This run uses the ASAP7 PDK with modified .lib files. The gates' delay, capacitance and power values were changed, so the results differ from those of the original ASAP7. The other PDK files (.lef, .gds, wire RC) are unchanged.

<file path="src/rtl/eeprom_ctrl.sv">
// rtl/eeprom_ctrl.sv - AT28C64-style parallel EEPROM pin sequencer for a single-beat master
// Define EEPROM_DATA_POLL_EN to finish writes by DATA# polling instead of a fixed tWC wait.
module eeprom_ctrl #(
    parameter int ADDR_W       = 13,
    parameter int RD_CYCLES    = 3,
    parameter int WE_CYCLES    = 4,
    parameter int WRITE_CYCLES = 20000,
    parameter int CNT_W        = 16
) (
    input  logic              clk,
    input  logic              rst_n,
    input  logic              req_valid,
    output logic              req_ready,
    input  logic              req_we,
    input  logic [ADDR_W-1:0] req_addr,
    input  logic [7:0]        req_wdata,
    output logic              rsp_valid,
    output logic [7:0]        rsp_rdata,
    output logic              rsp_err,
    output logic [ADDR_W-1:0] ee_a,
    output logic              ee_ce_n,
    output logic              ee_oe_n,
    output logic              ee_we_n,
    output logic [7:0]        ee_d_o,
    output logic              ee_d_oe,
    input  logic [7:0]        ee_d_i
);

`ifdef EEPROM_DATA_POLL_EN
    typedef enum logic [3:0] {IDLE, RD, WR_SETUP, WR_PULSE, WR_HOLD, POLL_GAP, POLL_RD, RESP} state_t;
`else
    typedef enum logic [3:0] {IDLE, RD, WR_SETUP, WR_PULSE, WR_HOLD, WR_WAIT, RESP} state_t;
`endif

    localparam logic [CNT_W-1:0] RD_LAST = CNT_W'(RD_CYCLES - 1);
    localparam logic [CNT_W-1:0] WE_LAST = CNT_W'(WE_CYCLES - 1);
    localparam logic [CNT_W-1:0] WT_LAST = CNT_W'(WRITE_CYCLES - 1);
    localparam logic [CNT_W-1:0] WT_MAX  = CNT_W'(WRITE_CYCLES);

    state_t            state_q, state_d;
    logic [CNT_W-1:0]  ph_cnt;
    logic [CNT_W-1:0]  wt_cnt;
    logic [ADDR_W-1:0] addr_q;
    logic [7:0]        wdata_q;
    logic [7:0]        rdata_q;
    logic              err_q;
    logic              err_d;
    logic              in_wait;
    logic              timeout;

    assign timeout = (wt_cnt >= WT_LAST);

`ifdef EEPROM_DATA_POLL_EN
    logic poll_done;
    // DATA# polling: bit 7 reads back inverted until the internal write finishes
    assign poll_done = (ee_d_i[7] == wdata_q[7]);
    assign in_wait   = (state_q == POLL_GAP) || (state_q == POLL_RD);
`else
    assign in_wait   = (state_q == WR_WAIT);
`endif

    always_comb begin
        state_d = state_q;
        err_d   = 1'b0;
        case (state_q)
            IDLE:     if (req_valid) state_d = req_we ? WR_SETUP : RD;
            RD:       if (ph_cnt == RD_LAST) state_d = RESP;
            WR_SETUP: state_d = WR_PULSE;
            WR_PULSE: if (ph_cnt == WE_LAST) state_d = WR_HOLD;
`ifdef EEPROM_DATA_POLL_EN
            WR_HOLD:  state_d = POLL_GAP;
            POLL_GAP: begin
                if (timeout) begin
                    state_d = RESP;
                    err_d   = 1'b1;
                end else begin
                    state_d = POLL_RD;
                end
            end
            POLL_RD: begin
                if (ph_cnt == RD_LAST && poll_done) begin
                    state_d = RESP;
                end else if (timeout) begin
                    state_d = RESP;
                    err_d   = 1'b1;
                end else if (ph_cnt == RD_LAST) begin
                    state_d = POLL_GAP;
                end
            end
`else
            WR_HOLD:  state_d = WR_WAIT;
            WR_WAIT:  if (timeout) state_d = RESP;
`endif
            RESP:     state_d = IDLE;
            default:  state_d = IDLE;
        endcase
    end

    // Pins decode straight from the state register so an async reset releases them at once
    always_comb begin
        ee_ce_n = 1'b1;
        ee_oe_n = 1'b1;
        ee_we_n = 1'b1;
        ee_d_oe = 1'b0;
        case (state_q)
            RD: begin
                ee_ce_n = 1'b0;
                ee_oe_n = 1'b0;
            end
`ifdef EEPROM_DATA_POLL_EN
            POLL_RD: begin
                ee_ce_n = 1'b0;
                ee_oe_n = 1'b0;
            end
`endif
            WR_SETUP, WR_HOLD: begin
                ee_ce_n = 1'b0;
                ee_d_oe = 1'b1;
            end
            WR_PULSE: begin
                ee_ce_n = 1'b0;
                ee_we_n = 1'b0;
                ee_d_oe = 1'b1;
            end
            default: ;
        endcase
    end

    always_ff @(posedge clk or negedge rst_n) begin
        if (!rst_n) begin
            state_q <= IDLE;
            ph_cnt  <= '0;
            wt_cnt  <= '0;
            addr_q  <= '0;
            wdata_q <= '0;
            rdata_q <= '0;
            err_q   <= 1'b0;
        end else begin
            state_q <= state_d;
            if (state_q == IDLE && req_valid) begin
                addr_q  <= req_addr;
                wdata_q <= req_wdata;
            end
            if (state_d != state_q) ph_cnt <= '0;
            else                    ph_cnt <= ph_cnt + CNT_W'(1);
            if (state_q == WR_HOLD)                wt_cnt <= '0;
            else if (in_wait && wt_cnt != WT_MAX)  wt_cnt <= wt_cnt + CNT_W'(1);
            if (state_q == RD && state_d == RESP) rdata_q <= ee_d_i;
`ifdef EEPROM_DATA_POLL_EN
            if (state_q == POLL_RD && state_d == RESP && !err_d) rdata_q <= ee_d_i;
`endif
            if (state_d == RESP && state_q != RESP) err_q <= err_d;
        end
    end

    assign req_ready = (state_q == IDLE);
    assign rsp_valid = (state_q == RESP);
    assign rsp_rdata = rdata_q;
    assign rsp_err   = err_q;
    assign ee_a      = addr_q;
    assign ee_d_o    = wdata_q;

endmodule

</file>
<file path="config.mk">
export PLATFORM = asap7
export DESIGN_NAME = eeprom_ctrl
export DESIGN_NICKNAME = d
export VERILOG_FILES = /design/src/rtl/eeprom_ctrl.sv
export SDC_FILE = /design/constraint.sdc
export NUM_CORES = 1
export LEC_CHECK = 0
export ABC_AREA = 1
export BUFFER_PORTS_ARGS = -buffer_cell BUFx2_ASAP7_75t_R
export CAP_MARGIN = 10
export CORE_MARGIN = 1
export CORE_UTILIZATION = 40
export CORNER = WC
export DETAILED_ROUTE_END_ITERATION = 8
export SETUP_SLACK_MARGIN = 5.0
export SLEW_MARGIN = 10
export SYNTH_ARGS = -nofsm -noshare
export SYNTH_HDL_FRONTEND = slang
export SYNTH_SLANG_ARGS = --single-unit
export WC_NLDM_LIB_FILES = /design/modified/asap7sc7p5t_AO_RVT_SS_nldm_211120.lib /design/modified/asap7sc7p5t_INVBUF_RVT_SS_nldm_220122.lib /design/modified/asap7sc7p5t_OA_RVT_SS_nldm_211120.lib /design/modified/asap7sc7p5t_SIMPLE_RVT_SS_nldm_211120.lib /design/modified/asap7sc7p5t_SEQ_RVT_SS_nldm_220123.lib
</file>
<file path="constraint.sdc">
# times in ps, capacitances in fF
create_clock -name clk -period 580 [get_ports clk]
set_clock_uncertainty 10 [all_clocks]
set_input_delay 116 -clock clk [delete_from_list [all_inputs] [get_ports clk]]
set_output_delay 116 -clock clk [all_outputs]
set_load 3 [all_outputs]
</file>
<file path="asap7_excerpts/config.mk">
# Some lines of asap7/config.mk
# The design's config.mk overrides what is set with ?=.
export DONT_USE_CELLS          = *x1p*_ASAP7* *xp*_ASAP7*
export DONT_USE_CELLS          += SDF* ICG*
export PLACE_DENSITY ?= 0.60
export MIN_ROUTING_LAYER       ?= M2
export MIN_CLK_ROUTING_LAYER   ?= M4
export MAX_ROUTING_LAYER       ?= M7
</file>
<file path="asap7_excerpts/tech.lef">
# Some lines of asap7/lef/asap7_tech_1x_201209.lef
LAYER M2
  TYPE ROUTING ;
  DIRECTION HORIZONTAL ;
  WIDTH 0.018 ;
  PITCH 0.045 0.036 ;
END M2
LAYER M3
  TYPE ROUTING ;
  DIRECTION VERTICAL ;
  PITCH 0.036 ;
  WIDTH 0.018 ;
END M3
LAYER M4
  TYPE ROUTING ;
  DIRECTION HORIZONTAL ;
  PITCH 0.048 ;
  WIDTH 0.024 ;
END M4
LAYER M5
  TYPE ROUTING ;
  DIRECTION VERTICAL ;
  PITCH 0.048 ;
  WIDTH 0.024 ;
END M5
LAYER M6
  TYPE ROUTING ;
  DIRECTION HORIZONTAL ;
  PITCH 0.064 ;
  WIDTH 0.032 ;
END M6
LAYER M7
  TYPE ROUTING ;
  DIRECTION VERTICAL ;
  PITCH 0.064 ;
  WIDTH 0.032 ;
  TYPE ROUTING ;
  DIRECTION VERTICAL ;
END M7
# Some lines of asap7/lef/asap7sc7p5t_28_R_1x_220121a.lef
SITE asap7sc7p5t
  CLASS CORE ;
  SIZE 0.054 BY 0.270 ;
END asap7sc7p5t
</file>
<file path="asap7_excerpts/setRC.tcl">
# Some lines of asap7/setRC.tcl
# Resistance in kohm and capacitance in fF, per um of wire. Final timing uses extracted values instead.
set_layer_rc -layer M2 -resistance 4.62311E-02 -capacitance 1.84542E-01
set_layer_rc -layer M3 -resistance 3.63251E-02 -capacitance 1.53955E-01
set_layer_rc -layer M4 -resistance 2.03083E-02 -capacitance 1.89434E-01
set_layer_rc -layer M5 -resistance 1.93005E-02 -capacitance 1.71593E-01
set_layer_rc -layer M6 -resistance 1.18619E-02 -capacitance 1.76146E-01
set_layer_rc -layer M7 -resistance 1.25311E-02 -capacitance 1.47030E-01
set_wire_rc -signal -resistance 3.23151E-02 -capacitance 1.73323E-01
set_wire_rc -clock -resistance 5.13971E-02 -capacitance 1.44549E-01
</file>
<file path="asap7_excerpts/modified/cells.lib">
/* modified .lib: these are not the original PDK's values */
/* An excerpt, not the whole library; the values are the modified ones that the flow read. It holds,
   for a selection of cell families, the type with the most total area after synthesis of run 1. It
   also covers part of the worst setup path after synthesis of run 1. Delay tables are given for
   some arcs of that path, cut to the rows and columns near its slews and loads. Of an arc's
   conditions, only those that set its delay on the path are kept. Further tables are examples, with
   their first few index points only. All files have the units and conditions of the first. Other
   cells, attributes and tables are omitted. */
/* /design/modified/asap7sc7p5t_AO_RVT_SS_nldm_211120.lib (modified) */
library (asap7sc7p5t_AO_RVT_SS_nldm_211120) {
  delay_model : table_lookup;
  capacitive_load_unit (1,ff);
  leakage_power_unit : "1pW";
  time_unit : "1ps";
  voltage_unit : "1V";
  nom_voltage : 0.63;
  lu_table_template (delay_template_7x7_x1) {
    variable_1 : input_net_transition;
    variable_2 : total_output_net_capacitance;
  }
  cell (AO21x1_ASAP7_75t_R) {
    area : 0.08748;
    leakage_power () {
      value : 2249.75;
    }
    pin (Y) {
      direction : output;
      function : "(A1 * A2) + (B)";
      timing () {
        related_pin : "A1";
        timing_sense : positive_unate;
        timing_type : combinational;
        cell_rise (delay_template_7x7_x1) {
          index_1 ("5, 10");
          index_2 ("0.72, 1.44, 2.88");
          values ( \
            "42.4376, 51.468, 68.1056", \
            "44.6093, 53.6451, 70.2802" \
          );
        }
      }
    }
    pin (A1) {
      direction : input;
      capacitance : 0.565957;
      rise_capacitance : 0.565957;
      fall_capacitance : 0.557766;
    }
    pin (A2) {
      direction : input;
      capacitance : 0.581077;
      rise_capacitance : 0.580815;
      fall_capacitance : 0.581077;
    }
    pin (B) {
      direction : input;
      capacitance : 0.582055;
      rise_capacitance : 0.577875;
      fall_capacitance : 0.582055;
    }
  }
}
/* /design/modified/asap7sc7p5t_INVBUF_RVT_SS_nldm_220122.lib (modified) */
library (asap7sc7p5t_INVBUF_RVT_SS_nldm_211120) {
  lu_table_template (delay_template_7x7_x1) {
    variable_1 : input_net_transition;
    variable_2 : total_output_net_capacitance;
  }
  cell (BUFx2_ASAP7_75t_R) {
    area : 0.0729;
    leakage_power () {
      value : 1565.3;
    }
    pin (Y) {
      direction : output;
      function : "A";
    }
    pin (A) {
      direction : input;
      capacitance : 0.481175;
      rise_capacitance : 0.481175;
      fall_capacitance : 0.481056;
    }
  }
  cell (BUFx3_ASAP7_75t_R) {
    area : 0.08748;
    pin (Y) {
      direction : output;
      function : "A";
      timing () {
        related_pin : "A";
        timing_sense : positive_unate;
        timing_type : combinational;
        cell_fall (delay_template_7x7_x1) {
          index_1 ("40, 80, 160");
          index_2 ("1.44, 2.88, 5.76");
          values ( \
            "48.151, 52.5243, 59.9023", \
            "61.9241, 66.7168, 74.4179", \
            "79.9877, 85.1798, 93.6199" \
          );
        }
      }
    }
    pin (A) {
      direction : input;
      capacitance : 0.558322;
      rise_capacitance : 0.558273;
      fall_capacitance : 0.558322;
    }
  }
  cell (INVx1_ASAP7_75t_R) {
    area : 0.04374;
    leakage_power () {
      value : 537.44;
    }
    pin (Y) {
      direction : output;
      function : "!A";
      timing () {
        related_pin : "A";
        timing_sense : negative_unate;
        timing_type : combinational;
        cell_rise (delay_template_7x7_x1) {
          index_1 ("20, 40, 80");
          index_2 ("1.44, 2.88, 5.76");
          values ( \
            "23.634, 34.5924, 56.29", \
            "31.6549, 43.5488, 65.3092", \
            "42.4818, 58.9103, 83.2354" \
          );
        }
      }
    }
    pin (A) {
      direction : input;
      capacitance : 0.561403;
      rise_capacitance : 0.561403;
      fall_capacitance : 0.560769;
    }
  }
}
/* /design/modified/asap7sc7p5t_OA_RVT_SS_nldm_211120.lib (modified) */
library (asap7sc7p5t_OA_RVT_SS_nldm_211120) {
  lu_table_template (delay_template_7x7_x1) {
    variable_1 : input_net_transition;
    variable_2 : total_output_net_capacitance;
  }
  cell (OA21x2_ASAP7_75t_R) {
    area : 0.10206;
    pin (Y) {
      direction : output;
      function : "(A1 * B) + (A2 * B)";
      timing () {
        related_pin : "B";
        timing_sense : positive_unate;
        timing_type : combinational;
        when : "(A1 * !A2)";
        cell_rise (delay_template_7x7_x1) {
          index_1 ("20, 40, 80");
          index_2 ("1.44, 2.88");
          values ( \
            "47.2189, 54.9826", \
            "53.8513, 61.6104", \
            "64.9117, 72.8971" \
          );
        }
      }
    }
    pin (A1) {
      direction : input;
      capacitance : 0.646386;
      rise_capacitance : 0.640497;
      fall_capacitance : 0.646386;
    }
    pin (A2) {
      direction : input;
      capacitance : 0.684084;
      rise_capacitance : 0.684084;
      fall_capacitance : 0.683103;
    }
    pin (B) {
      direction : input;
      capacitance : 0.669826;
      rise_capacitance : 0.669826;
      fall_capacitance : 0.662189;
    }
  }
  cell (OAI21x1_ASAP7_75t_R) {
    area : 0.11664;
    leakage_power () {
      value : 1966.49;
    }
    pin (Y) {
      direction : output;
      function : "(!A1 * !A2) + (!B)";
    }
    pin (A1) {
      direction : input;
      capacitance : 1.29558;
      rise_capacitance : 1.29558;
      fall_capacitance : 1.28328;
    }
    pin (A2) {
      direction : input;
      capacitance : 1.1017;
      rise_capacitance : 1.1017;
      fall_capacitance : 1.09935;
    }
    pin (B) {
      direction : input;
      capacitance : 1.47113;
      rise_capacitance : 1.46997;
      fall_capacitance : 1.47113;
    }
  }
}
/* /design/modified/asap7sc7p5t_SIMPLE_RVT_SS_nldm_211120.lib (modified) */
library (asap7sc7p5t_SIMPLE_RVT_SS_nldm_211120) {
  lu_table_template (delay_template_7x7_x1) {
    variable_1 : input_net_transition;
    variable_2 : total_output_net_capacitance;
  }
  power_lut_template (power_template_7x7_x1) {
    variable_1 : input_transition_time;
    variable_2 : total_output_net_capacitance;
  }
  cell (AND2x2_ASAP7_75t_R) {
    area : 0.08748;
    pin (Y) {
      direction : output;
      function : "(A * B)";
      timing () {
        related_pin : "B";
        timing_sense : positive_unate;
        timing_type : combinational;
        cell_fall (delay_template_7x7_x1) {
          index_1 ("20, 40");
          index_2 ("1.44, 2.88, 5.76");
          values ( \
            "36.0682, 41.0981, 49.6348", \
            "43.7735, 48.7112, 57.1512" \
          );
        }
      }
    }
    pin (A) {
      direction : input;
      capacitance : 0.447496;
      rise_capacitance : 0.447496;
      fall_capacitance : 0.437154;
    }
    pin (B) {
      direction : input;
      capacitance : 0.490388;
      rise_capacitance : 0.489888;
      fall_capacitance : 0.490388;
    }
  }
  cell (AND3x1_ASAP7_75t_R) {
    area : 0.08748;
    leakage_power () {
      value : 1417.33;
    }
    pin (Y) {
      direction : output;
      function : "(A * B * C)";
      internal_power () {
        related_pin : "C";
        rise_power (power_template_7x7_x1) {
          index_1 ("5, 10");
          index_2 ("0.72, 1.44");
          values ( \
            "0.109041, 0.113093", \
            "0.106439, 0.110401" \
          );
        }
      }
    }
    pin (A) {
      direction : input;
      capacitance : 0.548668;
      rise_capacitance : 0.547046;
      fall_capacitance : 0.548668;
    }
    pin (B) {
      direction : input;
      capacitance : 0.511133;
      rise_capacitance : 0.511133;
      fall_capacitance : 0.501984;
    }
    pin (C) {
      direction : input;
      capacitance : 0.510343;
      rise_capacitance : 0.510343;
      fall_capacitance : 0.499426;
    }
  }
  cell (NAND2x1_ASAP7_75t_R) {
    area : 0.08748;
    leakage_power () {
      value : 1336.07;
    }
    pin (Y) {
      direction : output;
      function : "(!A) + (!B)";
    }
    pin (A) {
      direction : input;
      capacitance : 1.04514;
      rise_capacitance : 1.04514;
      fall_capacitance : 1.00843;
    }
    pin (B) {
      direction : input;
      capacitance : 1.04462;
      rise_capacitance : 1.04452;
      fall_capacitance : 1.04462;
    }
  }
  cell (NAND3x1_ASAP7_75t_R) {
    area : 0.16038;
    pin (Y) {
      direction : output;
      function : "(!A) + (!B) + (!C)";
      timing () {
        related_pin : "A";
        timing_sense : negative_unate;
        timing_type : combinational;
        cell_fall (delay_template_7x7_x1) {
          index_1 ("20, 40");
          index_2 ("0.72, 1.44");
          values ( \
            "21.8712, 27.256", \
            "27.5605, 34.8464" \
          );
        }
      }
    }
    pin (A) {
      direction : input;
      capacitance : 1.36199;
      rise_capacitance : 1.36075;
      fall_capacitance : 1.36199;
    }
    pin (B) {
      direction : input;
      capacitance : 1.32335;
      rise_capacitance : 1.32335;
      fall_capacitance : 1.2738;
    }
    pin (C) {
      direction : input;
      capacitance : 1.26479;
      rise_capacitance : 1.26479;
      fall_capacitance : 1.20553;
    }
  }
  cell (NOR2x1_ASAP7_75t_R) {
    area : 0.08748;
    pin (Y) {
      direction : output;
      function : "(!A * !B)";
      timing () {
        related_pin : "B";
        timing_sense : negative_unate;
        timing_type : combinational;
        cell_rise (delay_template_7x7_x1) {
          index_1 ("10, 20, 40");
          index_2 ("0.72, 1.44");
          values ( \
            "14.1704, 19.1753", \
            "17.3395, 22.3095", \
            "21.5179, 28.205" \
          );
        }
      }
    }
    pin (A) {
      direction : input;
      capacitance : 1.00602;
      rise_capacitance : 0.977008;
      fall_capacitance : 1.00602;
    }
    pin (B) {
      direction : input;
      capacitance : 1.02255;
      rise_capacitance : 1.02255;
      fall_capacitance : 1.02071;
    }
  }
  cell (NOR3x1_ASAP7_75t_R) {
    area : 0.16038;
    leakage_power () {
      value : 2069.61;
    }
    pin (Y) {
      direction : output;
      function : "(!A * !B * !C)";
      internal_power () {
        related_pin : "C";
        rise_power (power_template_7x7_x1) {
          index_1 ("5, 10, 20");
          index_2 ("0.72, 1.44");
          values ( \
            "0.51878, 0.518933", \
            "0.517414, 0.518588", \
            "0.514921, 0.516368" \
          );
        }
      }
    }
    pin (A) {
      direction : input;
      capacitance : 1.32322;
      rise_capacitance : 1.32322;
      fall_capacitance : 1.31819;
    }
    pin (B) {
      direction : input;
      capacitance : 1.28266;
      rise_capacitance : 1.24421;
      fall_capacitance : 1.28266;
    }
    pin (C) {
      direction : input;
      capacitance : 1.23438;
      rise_capacitance : 1.1884;
      fall_capacitance : 1.23438;
    }
  }
  cell (OR2x2_ASAP7_75t_R) {
    area : 0.08748;
    leakage_power () {
      value : 2343.57;
    }
    pin (Y) {
      direction : output;
      function : "(A) + (B)";
      timing () {
        related_pin : "A";
        timing_sense : positive_unate;
        timing_type : combinational;
        cell_rise (delay_template_7x7_x1) {
          index_1 ("5, 10");
          index_2 ("1.44, 2.88, 5.76");
          values ( \
            "31.2755, 37.6373, 49.1515", \
            "33.5332, 39.889, 51.4394" \
          );
        }
      }
    }
    pin (A) {
      direction : input;
      capacitance : 0.572371;
      rise_capacitance : 0.562218;
      fall_capacitance : 0.572371;
    }
    pin (B) {
      direction : input;
      capacitance : 0.589053;
      rise_capacitance : 0.589053;
      fall_capacitance : 0.587836;
    }
  }
  cell (TIEHIx1_ASAP7_75t_R) {
    area : 0.04374;
    leakage_power () {
      value : 1.67021;
    }
    pin (H) {
      direction : output;
      function : "1";
    }
  }
  cell (XOR2x2_ASAP7_75t_R) {
    area : 0.16038;
    leakage_power () {
      value : 2699.05;
    }
    pin (Y) {
      direction : output;
      function : "(A * !B) + (!A * B)";
      timing () {
        related_pin : "A";
        timing_sense : positive_unate;
        timing_type : combinational;
        when : "!B";
        cell_rise (delay_template_7x7_x1) {
          index_1 ("5, 10");
          index_2 ("1.44, 2.88");
          values ( \
            "35.3123, 41.8392", \
            "36.8694, 43.3823" \
          );
        }
      }
    }
    pin (A) {
      direction : input;
      capacitance : 1.12685;
      rise_capacitance : 1.04206;
      fall_capacitance : 1.12685;
    }
    pin (B) {
      direction : input;
      capacitance : 1.19854;
      rise_capacitance : 1.19854;
      fall_capacitance : 1.18789;
    }
  }
}
/* /design/modified/asap7sc7p5t_SEQ_RVT_SS_nldm_220123.lib (modified) */
library (asap7sc7p5t_SEQ_RVT_SS_nldm_220123) {
  lu_table_template (delay_template_7x7) {
    variable_1 : input_net_transition;
    variable_2 : total_output_net_capacitance;
  }
  power_lut_template (passive_power_template_7x1) {
    variable_1 : input_transition_time;
  }
  cell (DFFASRHQNx1_ASAP7_75t_R) {
    area : 0.37908;
    leakage_power () {
      value : 4164.57;
    }
    pin (QN) {
      direction : output;
      function : "IQN";
      timing () {
        related_pin : "CLK";
        timing_sense : non_unate;
        timing_type : rising_edge;
        cell_fall (delay_template_7x7) {
          index_1 ("5, 10");
          index_2 ("1.44, 2.88");
          values ( \
            "86.1105, 99.7382", \
            "87.8895, 101.52" \
          );
        }
      }
    }
    pin (CLK) {
      direction : input;
      capacitance : 0.611915;
      rise_capacitance : 0.611915;
      fall_capacitance : 0.611088;
      internal_power () {
        when : "(!D * !RESETN * !SETN * !QN)";
        rise_power (passive_power_template_7x1) {
          index_1 ("5, 10");
          values ( \
            "0.225004, 0.223338" \
          );
        }
      }
    }
    pin (D) {
      direction : input;
      capacitance : 0.744214;
      rise_capacitance : 0.744214;
      fall_capacitance : 0.735587;
    }
    pin (RESETN) {
      direction : input;
      capacitance : 0.992675;
      rise_capacitance : 0.992675;
      fall_capacitance : 0.988503;
    }
    pin (SETN) {
      direction : input;
      capacitance : 1.44724;
      rise_capacitance : 1.44724;
      fall_capacitance : 1.44652;
    }
    ff (IQN,IQNN) {
      clear : "!SETN";
      clocked_on : "CLK";
      next_state : "!D";
      preset : "!RESETN";
    }
  }
}
</file>
Results with the modified .lib:
# The excerpt's cells in the synthesized netlist of run 1
# cell n total_area_um2
set synth_cell_usage {}
lappend synth_cell_usage {DFFASRHQNx1 64 24.261}
lappend synth_cell_usage {AND3x1 58 5.074}
lappend synth_cell_usage {NOR3x1 29 4.651}
lappend synth_cell_usage {NOR2x1 47 4.112}
lappend synth_cell_usage {INVx1 75 3.280}
lappend synth_cell_usage {AND2x2 31 2.712}
lappend synth_cell_usage {AO21x1 29 2.537}
lappend synth_cell_usage {XOR2x2 15 2.406}
lappend synth_cell_usage {OAI21x1 8 0.933}
lappend synth_cell_usage {BUFx2 10 0.729}
lappend synth_cell_usage {NAND2x1 7 0.612}
lappend synth_cell_usage {OA21x2 5 0.510}
lappend synth_cell_usage {NAND3x1 2 0.321}
lappend synth_cell_usage {BUFx3 3 0.262}
lappend synth_cell_usage {OR2x2 1 0.087}
lappend synth_cell_usage {TIEHIx1 1 0.044}
lappend synth_cell_usage {{other types (11)} 20 2.333}
lappend synth_cell_usage {total 405 54.865}

# Cell delays on the worst setup path before layout of run 1
# No wires, ideal clock.
dict set report synth_launch {
  kind {register -> register}
  launch_clk_at_ps 0.0
}
# cell arc edges in_slew_ps fanout load_fF arc_delay_ps
set synth_path_arcs {}
lappend synth_path_arcs {DFFASRHQNx1 {CLK to QN} {rise to fall} 0.0 3 2.85 97.7}
lappend synth_path_arcs {INVx1 {A to Y} {fall to rise} 57.4 5 2.95 50.8}
lappend synth_path_arcs {AND4x1 {B to Y} {rise to rise} 64.7 1 1.36 64.5}
lappend synth_path_arcs {NAND3x1 {A to Y} {rise to fall} 35.1 1 1.10 29.8}
lappend synth_path_arcs {OAI21x1 {A2 to Y} {fall to rise} 35.9 8 6.66 81.5}
lappend synth_path_arcs {INVx2 {A to Y} {rise to fall} 141.3 3 1.54 35.3}
lappend synth_path_arcs {BUFx3 {A to Y} {fall to fall} 41.2 10 5.46 59.6}
lappend synth_path_arcs {AND2x2 {B to Y} {fall to fall} 33.7 2 1.70 42.2}
lappend synth_path_arcs {NOR2x1 {B to Y} {fall to rise} 18.1 1 0.67 16.4}
lappend synth_path_arcs {OA21x2 {B to Y} {rise to rise} 21.1 1 0.74 43.8}
dict set report synth_path_end {
  arrival_time_ps 521.6
  required_ps 535.4
  setup_slack_ps 13.8
}

Results with the modified .lib:
==> results of run 1 <==
## cells by family after synthesis
kind of cell	share of synthesized area (%)
AND/OR/NAND/NOR	33.9
flip-flops	44.2
buffers and inverters	9.57
XOR/XNOR	4.68
AO/OA/AOI/OAI	7.52
other	0.159
## synthesized netlist by cell type (all sizes together)
| cell type | number |
|---|---|
| TIEHI | 1 |
| INV | 80 |
| AND3 | 59 |
| OR2 | 1 |
| DFFASRHQN | 64 |
| AND2 | 31 |
| OAI21 | 8 |
| NOR3 | 29 |
| NAND3 | 2 |
| NAND2 | 8 |
| XNOR2 | 1 |
| TIELO | 1 |
| BUF | 16 |
| OA21 | 5 |
| AND4 | 6 |
| NOR2 | 48 |
| XOR2 | 15 |
| OAI22 | 1 |
| AO21 | 29 |
## placed cells by master (no fill, tap or decap)
master and instances:
AO21x1 29, BUFx2 62, BUFx12f 1, INVx3 2, XNOR2x2 1, INVx1 71
AND3x1 57, INVx5 2, INVx2 9, NOR3x1 29, TIELOx1 1, NAND3x1 2
AND4x1 6, OAI22x1 1, NOR2x1 47, OR2x2 1, INVx6 2, XOR2x2 15
OAI21x1 8, NAND2x1 7, NOR2x2 1, NAND2x2 1, OA21x2 5, AND3x2 1
BUFx3 24, BUFx4 9, AND2x2 31, BUFx6f 9, DFFASRHQNx1 64, TIEHIx1 64
BUFx5 1, AND3x4 1
## routing by layer
layer,GRT usage [%],vias up,share of wire (%)
M1,-,1509,-
M2,15.5,2031,42
M3,12.8,182,48
M4,2.06,32,7.5
M5,2.32,0,2.8
M6,0,0,0
M7,0,-,0
## registers in the layout, summed over array words and instances, names as in the netlist
| signal | count |
|---|---|
| ee_d_o | 8 |
| ee_a | 13 |
| rsp_rdata | 8 |
| state_q | 3 |
| ph_cnt | 16 |
| wt_cnt | 16 |
## what timing repair did
item / in CTS / in global routing
cloned: 0 / 1
gates resized for setup: 9 / 7
setup buffers: 7 / 7
pin swaps: 3 / 3
setup endpoints to repair: 17 / 20
## path summary, 6_finish.rpt
check | to | from
max in group asynchronous | state_q[1] | rst_n
max | ee_ce_n | state_q[2]
min | ee_d_o[3] | rst_n
min reg2reg | wt_cnt[1] | wt_cnt[1]
min in group clk | rsp_rdata[7] | ee_d_i[7]
max reg2reg | ph_cnt[10] | ph_cnt[0]
## power by group through the flow
stage               clock network (W)  registers (W)    logic, W
floorplan                           0      0.0000660  0.00000451
global placement                    0      0.0000660   0.0000110
detailed placement                  0      0.0000660   0.0000110
CTS                         0.0000880      0.0000638   0.0000110
global route                0.0000918      0.0000638   0.0000119
finish                      0.0000869      0.0000638   0.0000112
## critical path, delay by kind of cell, from the launching register on
family	cells	cell delay, ps
buffers and inverters	3	123
flip-flops	1	117
AND/OR/NAND/NOR	2	80
## layout make-up
| class | instances | area [um^2] |
|---|---|---|
| inverter | 80 | 3.67 |
| multi-input combinational | 243 | 25.4 |
| timing repair buffer | 96 | 8.05 |
| sequential | 64 | 24.3 |
| tap | 86 | 2.51 |
| clock inverter | 6 | 0.539 |
| fill | 711 | 67.0 |
| clock buffer | 10 | 1.18 |
| tie | 65 | 2.84 |
## stage by stage
stage | setup WS (ps) | total power [W] | instances | utilization, % | TNS, ps
final | 6.84 | 0.000162 | 650 | 50.5 | 0
after global routing | -17.3 | 0.000167 | 650 | 50.5 | -36.1
after CTS | -14.4 | 0.000163 | 642 | 49.8 | -23.6
after detailed placement | 4.49 | 0.0000770 | 619 | 47.8 | 0
after global placement | 15.1 | 0.0000770 | 619 | 47.8 | 0
after floorplan | 13.8 | 0.0000705 | 468 | - | 0
==> summary.txt, run 1 <==
Outcome
  – Status: completed

STA
  – Final hold slack: around 8 ps
  – F_max: 1740 MHz
  – Final-report hold violation count: 0
  – Count of final setup violators: 0
  – Slew margin rel.: 37.9%
  – RSZ-0062 raised after global routing: true
  – Fin. max-slew vios: 0
  – Worst Tran Pin Value: 199 ps
  – Final min period: ~570 ps
  – Period utilization: 98.8%

Setup path
  – Worst setup EP type: output port
  – Max incr delay on CP: approximately 120 ps
  – Setup crit start kind: register
  – Max Fanout on Critical Path: 4
  – Reg2Reg Depth: 11
  – Crit Path Class: register to output port
  – Worst endpoint data arrival time: 447 ps
  – Required time worst endpoint: 454 ps
  – CP cell instances: BUFx3 -> AND3x1 -> INVx2 -> AND3x1 -> BUFx3
  – Highest-delay cell along the critical path: DFFASRHQNx1
  – R2R Setup Slk: about 27 ps

Die
  – Die Y: 13.7 um
  – FP Rows: 43
  – Core Box Area: 135 um^2
  – Die area: 188 um^2
  – Die Wd: 13.7 um
  – Initial Util: 40.5%
  – Io pins: 69

GRT
  – Wire length of the first global-routing pass: between 1500 and 2000 um
  – Vias in the first global route: 3608
  – Tot GR Track Use: 6.65%
  – Largest net degree at the start of global routing: 38
  – Total gr overflow: 0

Detailed routing
  – M2 Wirelength: 413 um
  – Residual DRC: 0
  – Initial DRC count: 74
  – M4 WL: 74 um
  – 1st-pass router iterations: 3
  – Wirelength per Cell: 1.51 um
  – Via Count: 3754
  – Final Routed Wirelength: 984 um
  – Routed Antenna Nets: 0
  – Vias per cell: slightly below 6
  – M3 WL: 468 um

Final layout
  – ANT cells: 0
  – Nets: 592
  – Share of cells above drive strength 1: 31.6%
  – Final instance area: 68.4 um^2
  – Area grow syn2layout: 24.7%

Synthesis
  – Post-Syn Area: around 55 um^2
  – Area share of the largest cell type after synthesis: around 44%
  – Yosys reg bits: 64
  – Register area share after synthesis: between 40% and 50%
  – Synth warnings: 1
  – Number of distinct library cells after synthesis: 27
  – Cell taking the most area after synthesis: DFFASRHQNx1
  – Top post-synthesis cells by area: DFFASRHQNx1 (44%), AND3x1 (9.2%), NOR3x1 (8.5%)
  – Mean Syn Cell Area: 0.135 um^2
  – Mapped Cells: 405

Clocking
  – Clk slew on worst S/H paths: about 53 ps
  – Num CTS Buffers: 9
  – Root Buffer: BUFx4
  – Clk sinks: between 60 and 70
  – TritonCTS clock tree: built
  – Worst skew pair latency: 125 ps
  – CTS Buffer Depth: 2
  – Post-cts hold buffer count: 0
  – # H-tree levels: 3

Power
  – Power Density: roughly 2400 mW/mm^2
  – Max IR drop VDD: ~1200 uV
  – Clock power frac: 53.7%
  – Sw Share: approximately a third
  – Sequential share of power: 39.4%
  – Internal power: 0.000105 W
  – Gate power share: 6.9%
  – Lkg Pwr: 877 nW
  – Switch Pwr: 0.0000554 W

Hold path
  – Hold Crit Class: input pin to asynchronous set/reset pin

Flow run
  – Max Cap Violations: 0

Place
  – Post-DP HPWL: 747 um
  – Port Buffers: 67
  – Global placement routability congestion: 0.560
  – Placed Area: 64.7 um^2
(Power assumes the default switching activity.)
==> run 2: changes to the inputs <==
--- a/config.mk
+++ b/config.mk
@@ -6,5 +6,4 @@
 export NUM_CORES = 1
 export LEC_CHECK = 0
-export ABC_AREA = 1
 export BUFFER_PORTS_ARGS = -buffer_cell BUFx2_ASAP7_75t_R
 export CAP_MARGIN = 10
==> constraint.sdc (replaced) <==
# times in ps, capacitances in fF
create_clock -name clk -period 580 [get_ports clk]
set_clock_uncertainty 10 [all_clocks]
set_input_delay 174 -clock clk [delete_from_list [all_inputs] [get_ports clk]]
set_output_delay 174 -clock clk [all_outputs]
set_load 3 [all_outputs]
Results with the modified .lib:
==> summary.txt, run 2 <==
Outcome
  – Status: finished with violations
  – Failing checks: negative setup slack

Detailed routing
  – Vias per cell: 5.93 (+2.7%)
  – Residual DRC: 0 (unchanged)
  – Routed Antenna Nets: 0 (unchanged)
  – Via Count: 3581 (-4.6%)
  – Initial DRC count: 34 (-54%)
  – M4 WL: 89 um (+20%)
  – M3 WL: 420 um (-10%)
  – Wirelength per Cell: 1.51 um (about the same)
  – Final Routed Wirelength: 914 um (-7.1%)
  – M2 Wirelength: 360 um (-13%)
  – 1st-pass router iterations: 3 (unchanged)

Die
  – Die area: 171 um^2 (-9.2%)
  – Initial Util: 41.2% (+0.64 points)
  – Die Y: 13.1 um (-4.7%)
  – Core Box Area: 119 um^2 (-12%)
  – Io pins: 69 (unchanged)
  – Die Wd: 13.1 um (-4.7%)
  – FP Rows: 40 (-7.0%)

Final layout
  – Nets: 552 (-6.8%)
  – Commonest non-fill, non-tap cells in the layout: DFFASRHQNx1 (64), TIEHIx1 (64), BUFx2 (62), BUFx3 (61), INVx1 (35)
  – Area grow syn2layout: 35.3%
  – Reg area: 24.3 um^2 (unchanged)
  – Multi-input gate area: 21.0 um^2 (-17%)
  – Fin cells: 604 (-7.1%)
  – Share of cells above drive strength 1: 38.5% (+7.0 points)
  – ANT cells: 0 (unchanged)
  – Fill count: 644 (-9.4%)

Place
  – Port Buffers: 67 (unchanged)
  – Placed insts: 576 (-6.9%)
  – Setup Slack @ Placement: -53.7 ps (-58.2 ps)
  – Global placement routability congestion: 0.531 (-5.3%)
  – Post-DP HPWL: 684 um (-8.5%)

Clocking
  – Clk sinks: 64 (unchanged)
  – CTS Buffer Depth: 2 (unchanged)
  – Clk slew on worst S/H paths: 54 ps (about the same)
  – Post-cts hold buffer count: 0 (unchanged)
  – Num CTS Buffers: 9 (unchanged)
  – TritonCTS clock tree: built
  – Root Buffer: BUFx4
  – # H-tree levels: 3 (unchanged)
  – Worst skew pair latency: 126 ps (about the same)

Power
  – Lkg Pwr: 706 nW (-20%)
  – Sw Share: 38.2% (+4.0 points)
  – Gate power share: 54.0% (+47 points)
  – Switch Pwr: 0.000215 W (+290%)
  – Max IR drop VDD: 4250 uV (+260%)
  – Sequential share of power: 27.7% (-12 points)
  – Internal power: 0.000346 W (+230%)
  – Power Density: 8470 mW/mm^2 (+260%)
  – Clock power frac: 18.3% (-35 points)

Setup path
  – Crit Path Class: register to output port
  – Worst endpoint data arrival time: 463 ps (+15 ps)
  – Required time worst endpoint: 396 ps (-58 ps)
  – Max Fanout on Critical Path: 7 (+3)
  – Crit path from: state_q[2]
  – Worst R2R Start: wt_cnt[4]
  – Setup crit start kind: register
  – Worst setup EP type: output port

Synthesis
  – Largest family of logic cells by synthesized area: simple AND/OR/NAND/NOR gates
  – Count leader, synth: DFFASRHQNx1
  – Yosys reg bits: 64 (unchanged)
  – Mapped Cells: 328 (-19%)
  – Post-synth top cells: DFFASRHQNx1 (64), INVx1 (38), NOR2x1 (32)
  – Post-synthesis xor/xnor area fraction: 5.57% (+0.89 points)
  – Cell taking the most area after synthesis: DFFASRHQNx1
  – Post-Syn Area: 49.0 um^2 (-11%)
  – Top post-synthesis cells by area: DFFASRHQNx1 (50%), NOR2x1 (5.7%), AO21x1 (5.4%)
  – Compound-Gate Fraction of Synth Area: 14.4% (+6.9 points)
  – Simple-gate share of the synthesized area: 22.5% (-11 points)
  – Register area share after synthesis: 49.6% (+5.3 points)
  – Area share of the largest cell type after synthesis: 49.6% (+5.3 points)
  – Number of distinct library cells after synthesis: 32 (+19%)
  – Post-synthesis adder-cell area fraction: 0% (unchanged)
  – Async S/R FF share, synth: 100% (unchanged)
  – Synth warnings: 1 (unchanged)
  – Mean Syn Cell Area: 0.149 um^2 (+10%)
  – Main synth FF type: DFFASRHQNx1

STA
  – Count of final setup violators: 22 (+22)
  – Worst Tran Pin Value: 118 ps (-80.4 ps)
  – Slew margin rel.: 63.0% (+25 points)
  – Final hold slack: 50.2 ps (+42.2 ps)
  – RSZ-0062 raised after global routing: true
  – Final min period: 647 ps (+73.4 ps)
  – F_max: 1550 MHz (-11%)
  – Final WS setup: -66.5 ps (-73.4 ps)
  – Fin. max-slew vios: 0 (unchanged)
  – Period utilization: 111% (+13 points)
  – Final-report hold violation count: 0 (unchanged)

GRT
  – Wire length of the first global-routing pass: 1510 um (-8.8%)
  – Total gr overflow: 0 (unchanged)
  – Vias in the first global route: 3321 (-8.0%)
  – Largest net degree at the start of global routing: 28 (-26%)
  – Tot GR Track Use: 6.88% (+0.23 points)

Hold path
  – Hold Crit Class: input pin to asynchronous set/reset pin

Flow run
  – Max Cap Violations: 0 (unchanged)
run 2: changes by cell type after synthesis, sizes merged, moves of 4 or more:
| cell | previous run | this run |
|---|---|---|
| AND2 | 31 | 11 |
| AND3 | 59 | 16 |
| AOI21 | 0 | 16 |
| BUF | 16 | 21 |
| INV | 80 | 38 |
| NAND2 | 8 | 15 |
| NOR2 | 48 | 32 |
| NOR3 | 29 | 2 |
| OR2 | 1 | 6 |
| OR3 | 0 | 19 |
| OR4 | 0 | 7 |
| OR5 | 0 | 4 |
| XNOR2 | 1 | 10 |
| XOR2 | 15 | 7 |
run 2: what timing repair did:
action | in CTS | in global routing
pin swaps | 7 | 8
resized for setup | 9 | 15
hold endpoints to repair | 0 | 0
setup buffers | 5 | 6
endpoints found under the setup margin | 23 | 28
gates cloned | 1 | 0
run 2: logic make-up (layout without fill, tap and decap cells):
| family | count (synthesis) | count (layout) |
|---|---|---|
| flops | 64 | 64 |
| compound gates | 66 | 66 |
| simple gates | 120 | 120 |
| buf+inv | 59 | 192 |
| xor+xnor | 17 | 17 |
| other cells | 2 | 65 |
run 2: cell type report:
type,instances,share of cell area (%)
Clock buffer,12,2.57
Clock inverter,4,0.572
Tap cell,80,3.52
Sequential cell,64,36.6
Inverter,38,2.64
Tie cell,65,4.29
Timing Repair Buffer,138,18.1
Multi-Input combinational cell,203,31.6
run 2: worst max-delay path: stages (launching register included):
cell	delay (ps)
DFFASRHQNx1	128
INVx1	47
BUFx3	56
OR3x1	54
BUFx2	51
run 2: through the flow:
stage                     util [%]  TNS [ps]  total power, W  instance area, um^2
final                         55.7      -477        0.000561                 66.3
after global routing          55.7     -1024        0.000583                 66.3
after CTS                     54.9      -710        0.000551                 65.3
after detailed placement      52.4      -708        0.000428                 62.3
after global placement        52.4      -638        0.000426                 62.3
after floorplan                  -      -806        0.000361                 51.8
run 2: final timing paths:
kind | to | slack, ps | cells past startpoint
max | ee_we_n | -67 | 4
min | ph_cnt[6] | 50 | 1
max reg2reg | ph_cnt[13] | -18 | 7
min reg2reg | ee_d_o[1] | 112 | 2
max in group asynchronous | ee_d_o[2] | 364 | 2
min in group clk | ee_a[1] | 95 | 2
run 2: per-layer routing:
| metal | global-route usage, % | part of all wire [%] |
|---|---|---|
| M2 | 16.1 | 39 |
| M3 | 12.5 | 46 |
| M4 | 2.33 | 9.7 |
| M5 | 3.20 | 4.8 |
| M6 | 0 | 0 |
| M7 | 0 | 0 |
run 2: power by group through the flow:
stage | sequential (W) | clock [W] | combinational, W
3_3_place_gp | 0.000159 | 0 | 0.000267
5_1_grt | 0.000158 | 0.000108 | 0.000317
2_1_floorplan | 0.000155 | 0 | 0.000206
3_5_place_dp | 0.000160 | 0 | 0.000268
6_report | 0.000156 | 0.000102 | 0.000303
4_1_cts | 0.000156 | 0.000104 | 0.000291
==> run 3: changes to the inputs <==
CORE_UTILIZATION = 50   (was 40)
PLACE_DENSITY = 0.77   (was unset)
Results with the modified .lib:
==> summary.txt, run 3 (same netlist as run 2, synthesis figures left out) <==
Outcome
  – Status: finished with violations
  – Failing checks: negative setup slack

GRT
  – Largest net degree at the start of global routing: 32 (+14%)
  – Wire length of the first global-routing pass: 1560 um (+3.4%)
  – Vias in the first global route: 3446 (+3.8%)
  – Total gr overflow: 0 (unchanged)
  – Tot GR Track Use: 8.50% (+1.6 points)

Power
  – Max IR drop VDD: 3710 uV (-13%)
  – Power Density: 8540 mW/mm^2 (+0.79%)
  – Lkg Pwr: 713 nW (+1.1%)
  – Tot Pwr: 0.000568 W (+1.2%)

STA
  – Worst Tran Pin Value: 193 ps (+74.7 ps)
  – Count of final setup violators: 24 (+9.1%)
  – F_max: 1510 MHz (-2.4%)
  – Final hold slack: 47.8 ps (-2.35 ps)
  – Slew margin rel.: 39.7% (-23 points)
  – Fin. max-slew vios: 0 (unchanged)
  – Final WS setup: -82.6 ps (-16.1 ps)
  – Final min period: 663 ps (+16.1 ps)
  – RSZ-0062 raised after global routing: true
  – Final-report hold violation count: 0 (unchanged)
  – Period utilization: 114% (+2.8 points)

Final layout
  – Area grow syn2layout: 35.9%
  – Commonest non-fill, non-tap cell in the layout: BUFx3
  – Commonest non-fill, non-tap cells in the layout: BUFx3 (73), BUFx2 (69), DFFASRHQNx1 (64), TIEHIx1 (64), INVx1 (35)
  – Share of cells above drive strength 1: 39.5% (+1.0 points)
  – ANT cells: 0 (unchanged)
  – Nets: 559 (+1.3%)
  – Final instance area: 66.5 um^2 (+0.42%)

Detailed routing
  – Wirelength per Cell: 1.60 um (+5.5%)
  – Vias per cell: 6.09 (+2.8%)
  – Final Routed Wirelength: 963 um (+5.4%)
  – Routed Antenna Nets: 0 (unchanged)
  – Initial DRC count: 122 (+260%)
  – 1st-pass router iterations: 3 (unchanged)
  – Residual DRC: 0 (unchanged)
  – Via Count: 3675 (+2.6%)

Place
  – Global placement routability congestion: 0.550 (+3.7%)
  – Post-DP HPWL: 708 um (+3.5%)
  – Setup Slack @ Placement: -40.5 ps (+13.2 ps)
  – Placed Area: 62.3 um^2 (about the same)
  – Port Buffers: 67 (unchanged)

Setup path
  – Setup crit start kind: register
  – Required time worst endpoint: 396 ps (about the same)
  – Max Fanout on Critical Path: 6 (-1)
  – Crit Path Class: register to output port
  – Worst endpoint data arrival time: 479 ps (+16 ps)
  – Worst setup EP type: output port

Die
  – Die Wd: 11.9 um (-8.9%)
  – Die area: 141 um^2 (-17%)
  – Core Box Area: 95.5 um^2 (-20%)
  – Io pins: 69 (unchanged)
  – FP Rows: 36 (-10%)
  – Initial Util: 51.3% (+10 points)
  – Die Y: 11.9 um (-8.9%)

Clocking
  – Post-cts hold buffer count: 0 (unchanged)
  – # H-tree levels: 3 (unchanged)
  – Clk sinks: 64 (unchanged)
  – Root Buffer: BUFx2
  – CTS Buffer Depth: 2 (unchanged)
  – TritonCTS clock tree: built
  – Num CTS Buffers: 9 (unchanged)
  – Clk slew on worst S/H paths: 89 ps (+35 ps)
  – Worst skew pair latency: 136 ps (+10 ps)

Hold path
  – Hold Crit Class: input pin to asynchronous set/reset pin

Flow run
  – Max Cap Violations: 0 (unchanged)
-- run 3: changes by cell type in the layout (fill, tap and decap cells not counted), moves of 3 or more --
cell    delta
BUFx2      +7
BUFx4      -9
BUFx3     +12
BUFx6f     -3
-- run 3: worst paths after layout --
check                            from            to  slack (ps)  cells past startpoint
hold reg to reg             ee_d_o[1]     ee_d_o[1]         112                      2
setup reg to reg           state_q[2]    ph_cnt[14]         -53                      8
min in group clk            ee_d_i[1]  rsp_rdata[1]          75                      2
hold / removal                  rst_n      ee_a[12]          48                      1
setup / recovery           state_q[2]       ee_ce_n         -83                      4
max in group asynchronous       rst_n     ph_cnt[7]         342                      2
-- run 3: worst max-delay path, cell delays in order, from the launching register on --
cell         delay (ps)
DFFASRHQNx1         148
NAND2x2              52
BUFx3                51
AND3x1               45
BUFx3                46
-- run 3: metal layers --
metal	vias to the layer above	part of all wire (%)	GRT usage [%]	routed length, um
M7	-	0	0	0
M6	0	0	0	0
M5	0	4.3	3.29	41
M4	43	13	2.37	121
M3	238	48	16.5	463
M2	1983	35	19.8	337
M1	1411	-	-	-
-- run 3: timing repair --
item | 4_1_cts | 5_1_grt
pin swaps | 10 | 12
endpoints found under the setup margin | 24 | 27
setup buffers | 10 | 7
hold endpoints to repair | 0 | 0
resized for setup | 19 | 4
gates cloned | 1 | 0
-- run 3: metrics by stage --
step	util (%)	std cells	setup TNS (ps)
after floorplan	-	391	-806
after global placement	65.2	570	-476
after detailed placement	65.2	570	-527
after CTS	69.1	597	-948
after global routing	69.6	603	-1410
final	69.6	603	-1100
-- run 3: where the power goes --
group / switching [W] / leakage [nW] / internal, W
logic: 0.000148 / 544 / 0.000165
registers: 0.0000230 / 140 / 0.000133
clock network: 0.0000483 / 29.1 / 0.0000504
-- run 3: area by class of cell --
type	instances	area (um^2)
clock buffer	13	1.71
clock inverter	3	0.481
fill	459	29.0
inverter	38	1.74
multi-input combinational	203	20.9
sequential	64	24.3
tap	72	2.10
tie	65	2.84
timing repair buffer	145	12.5
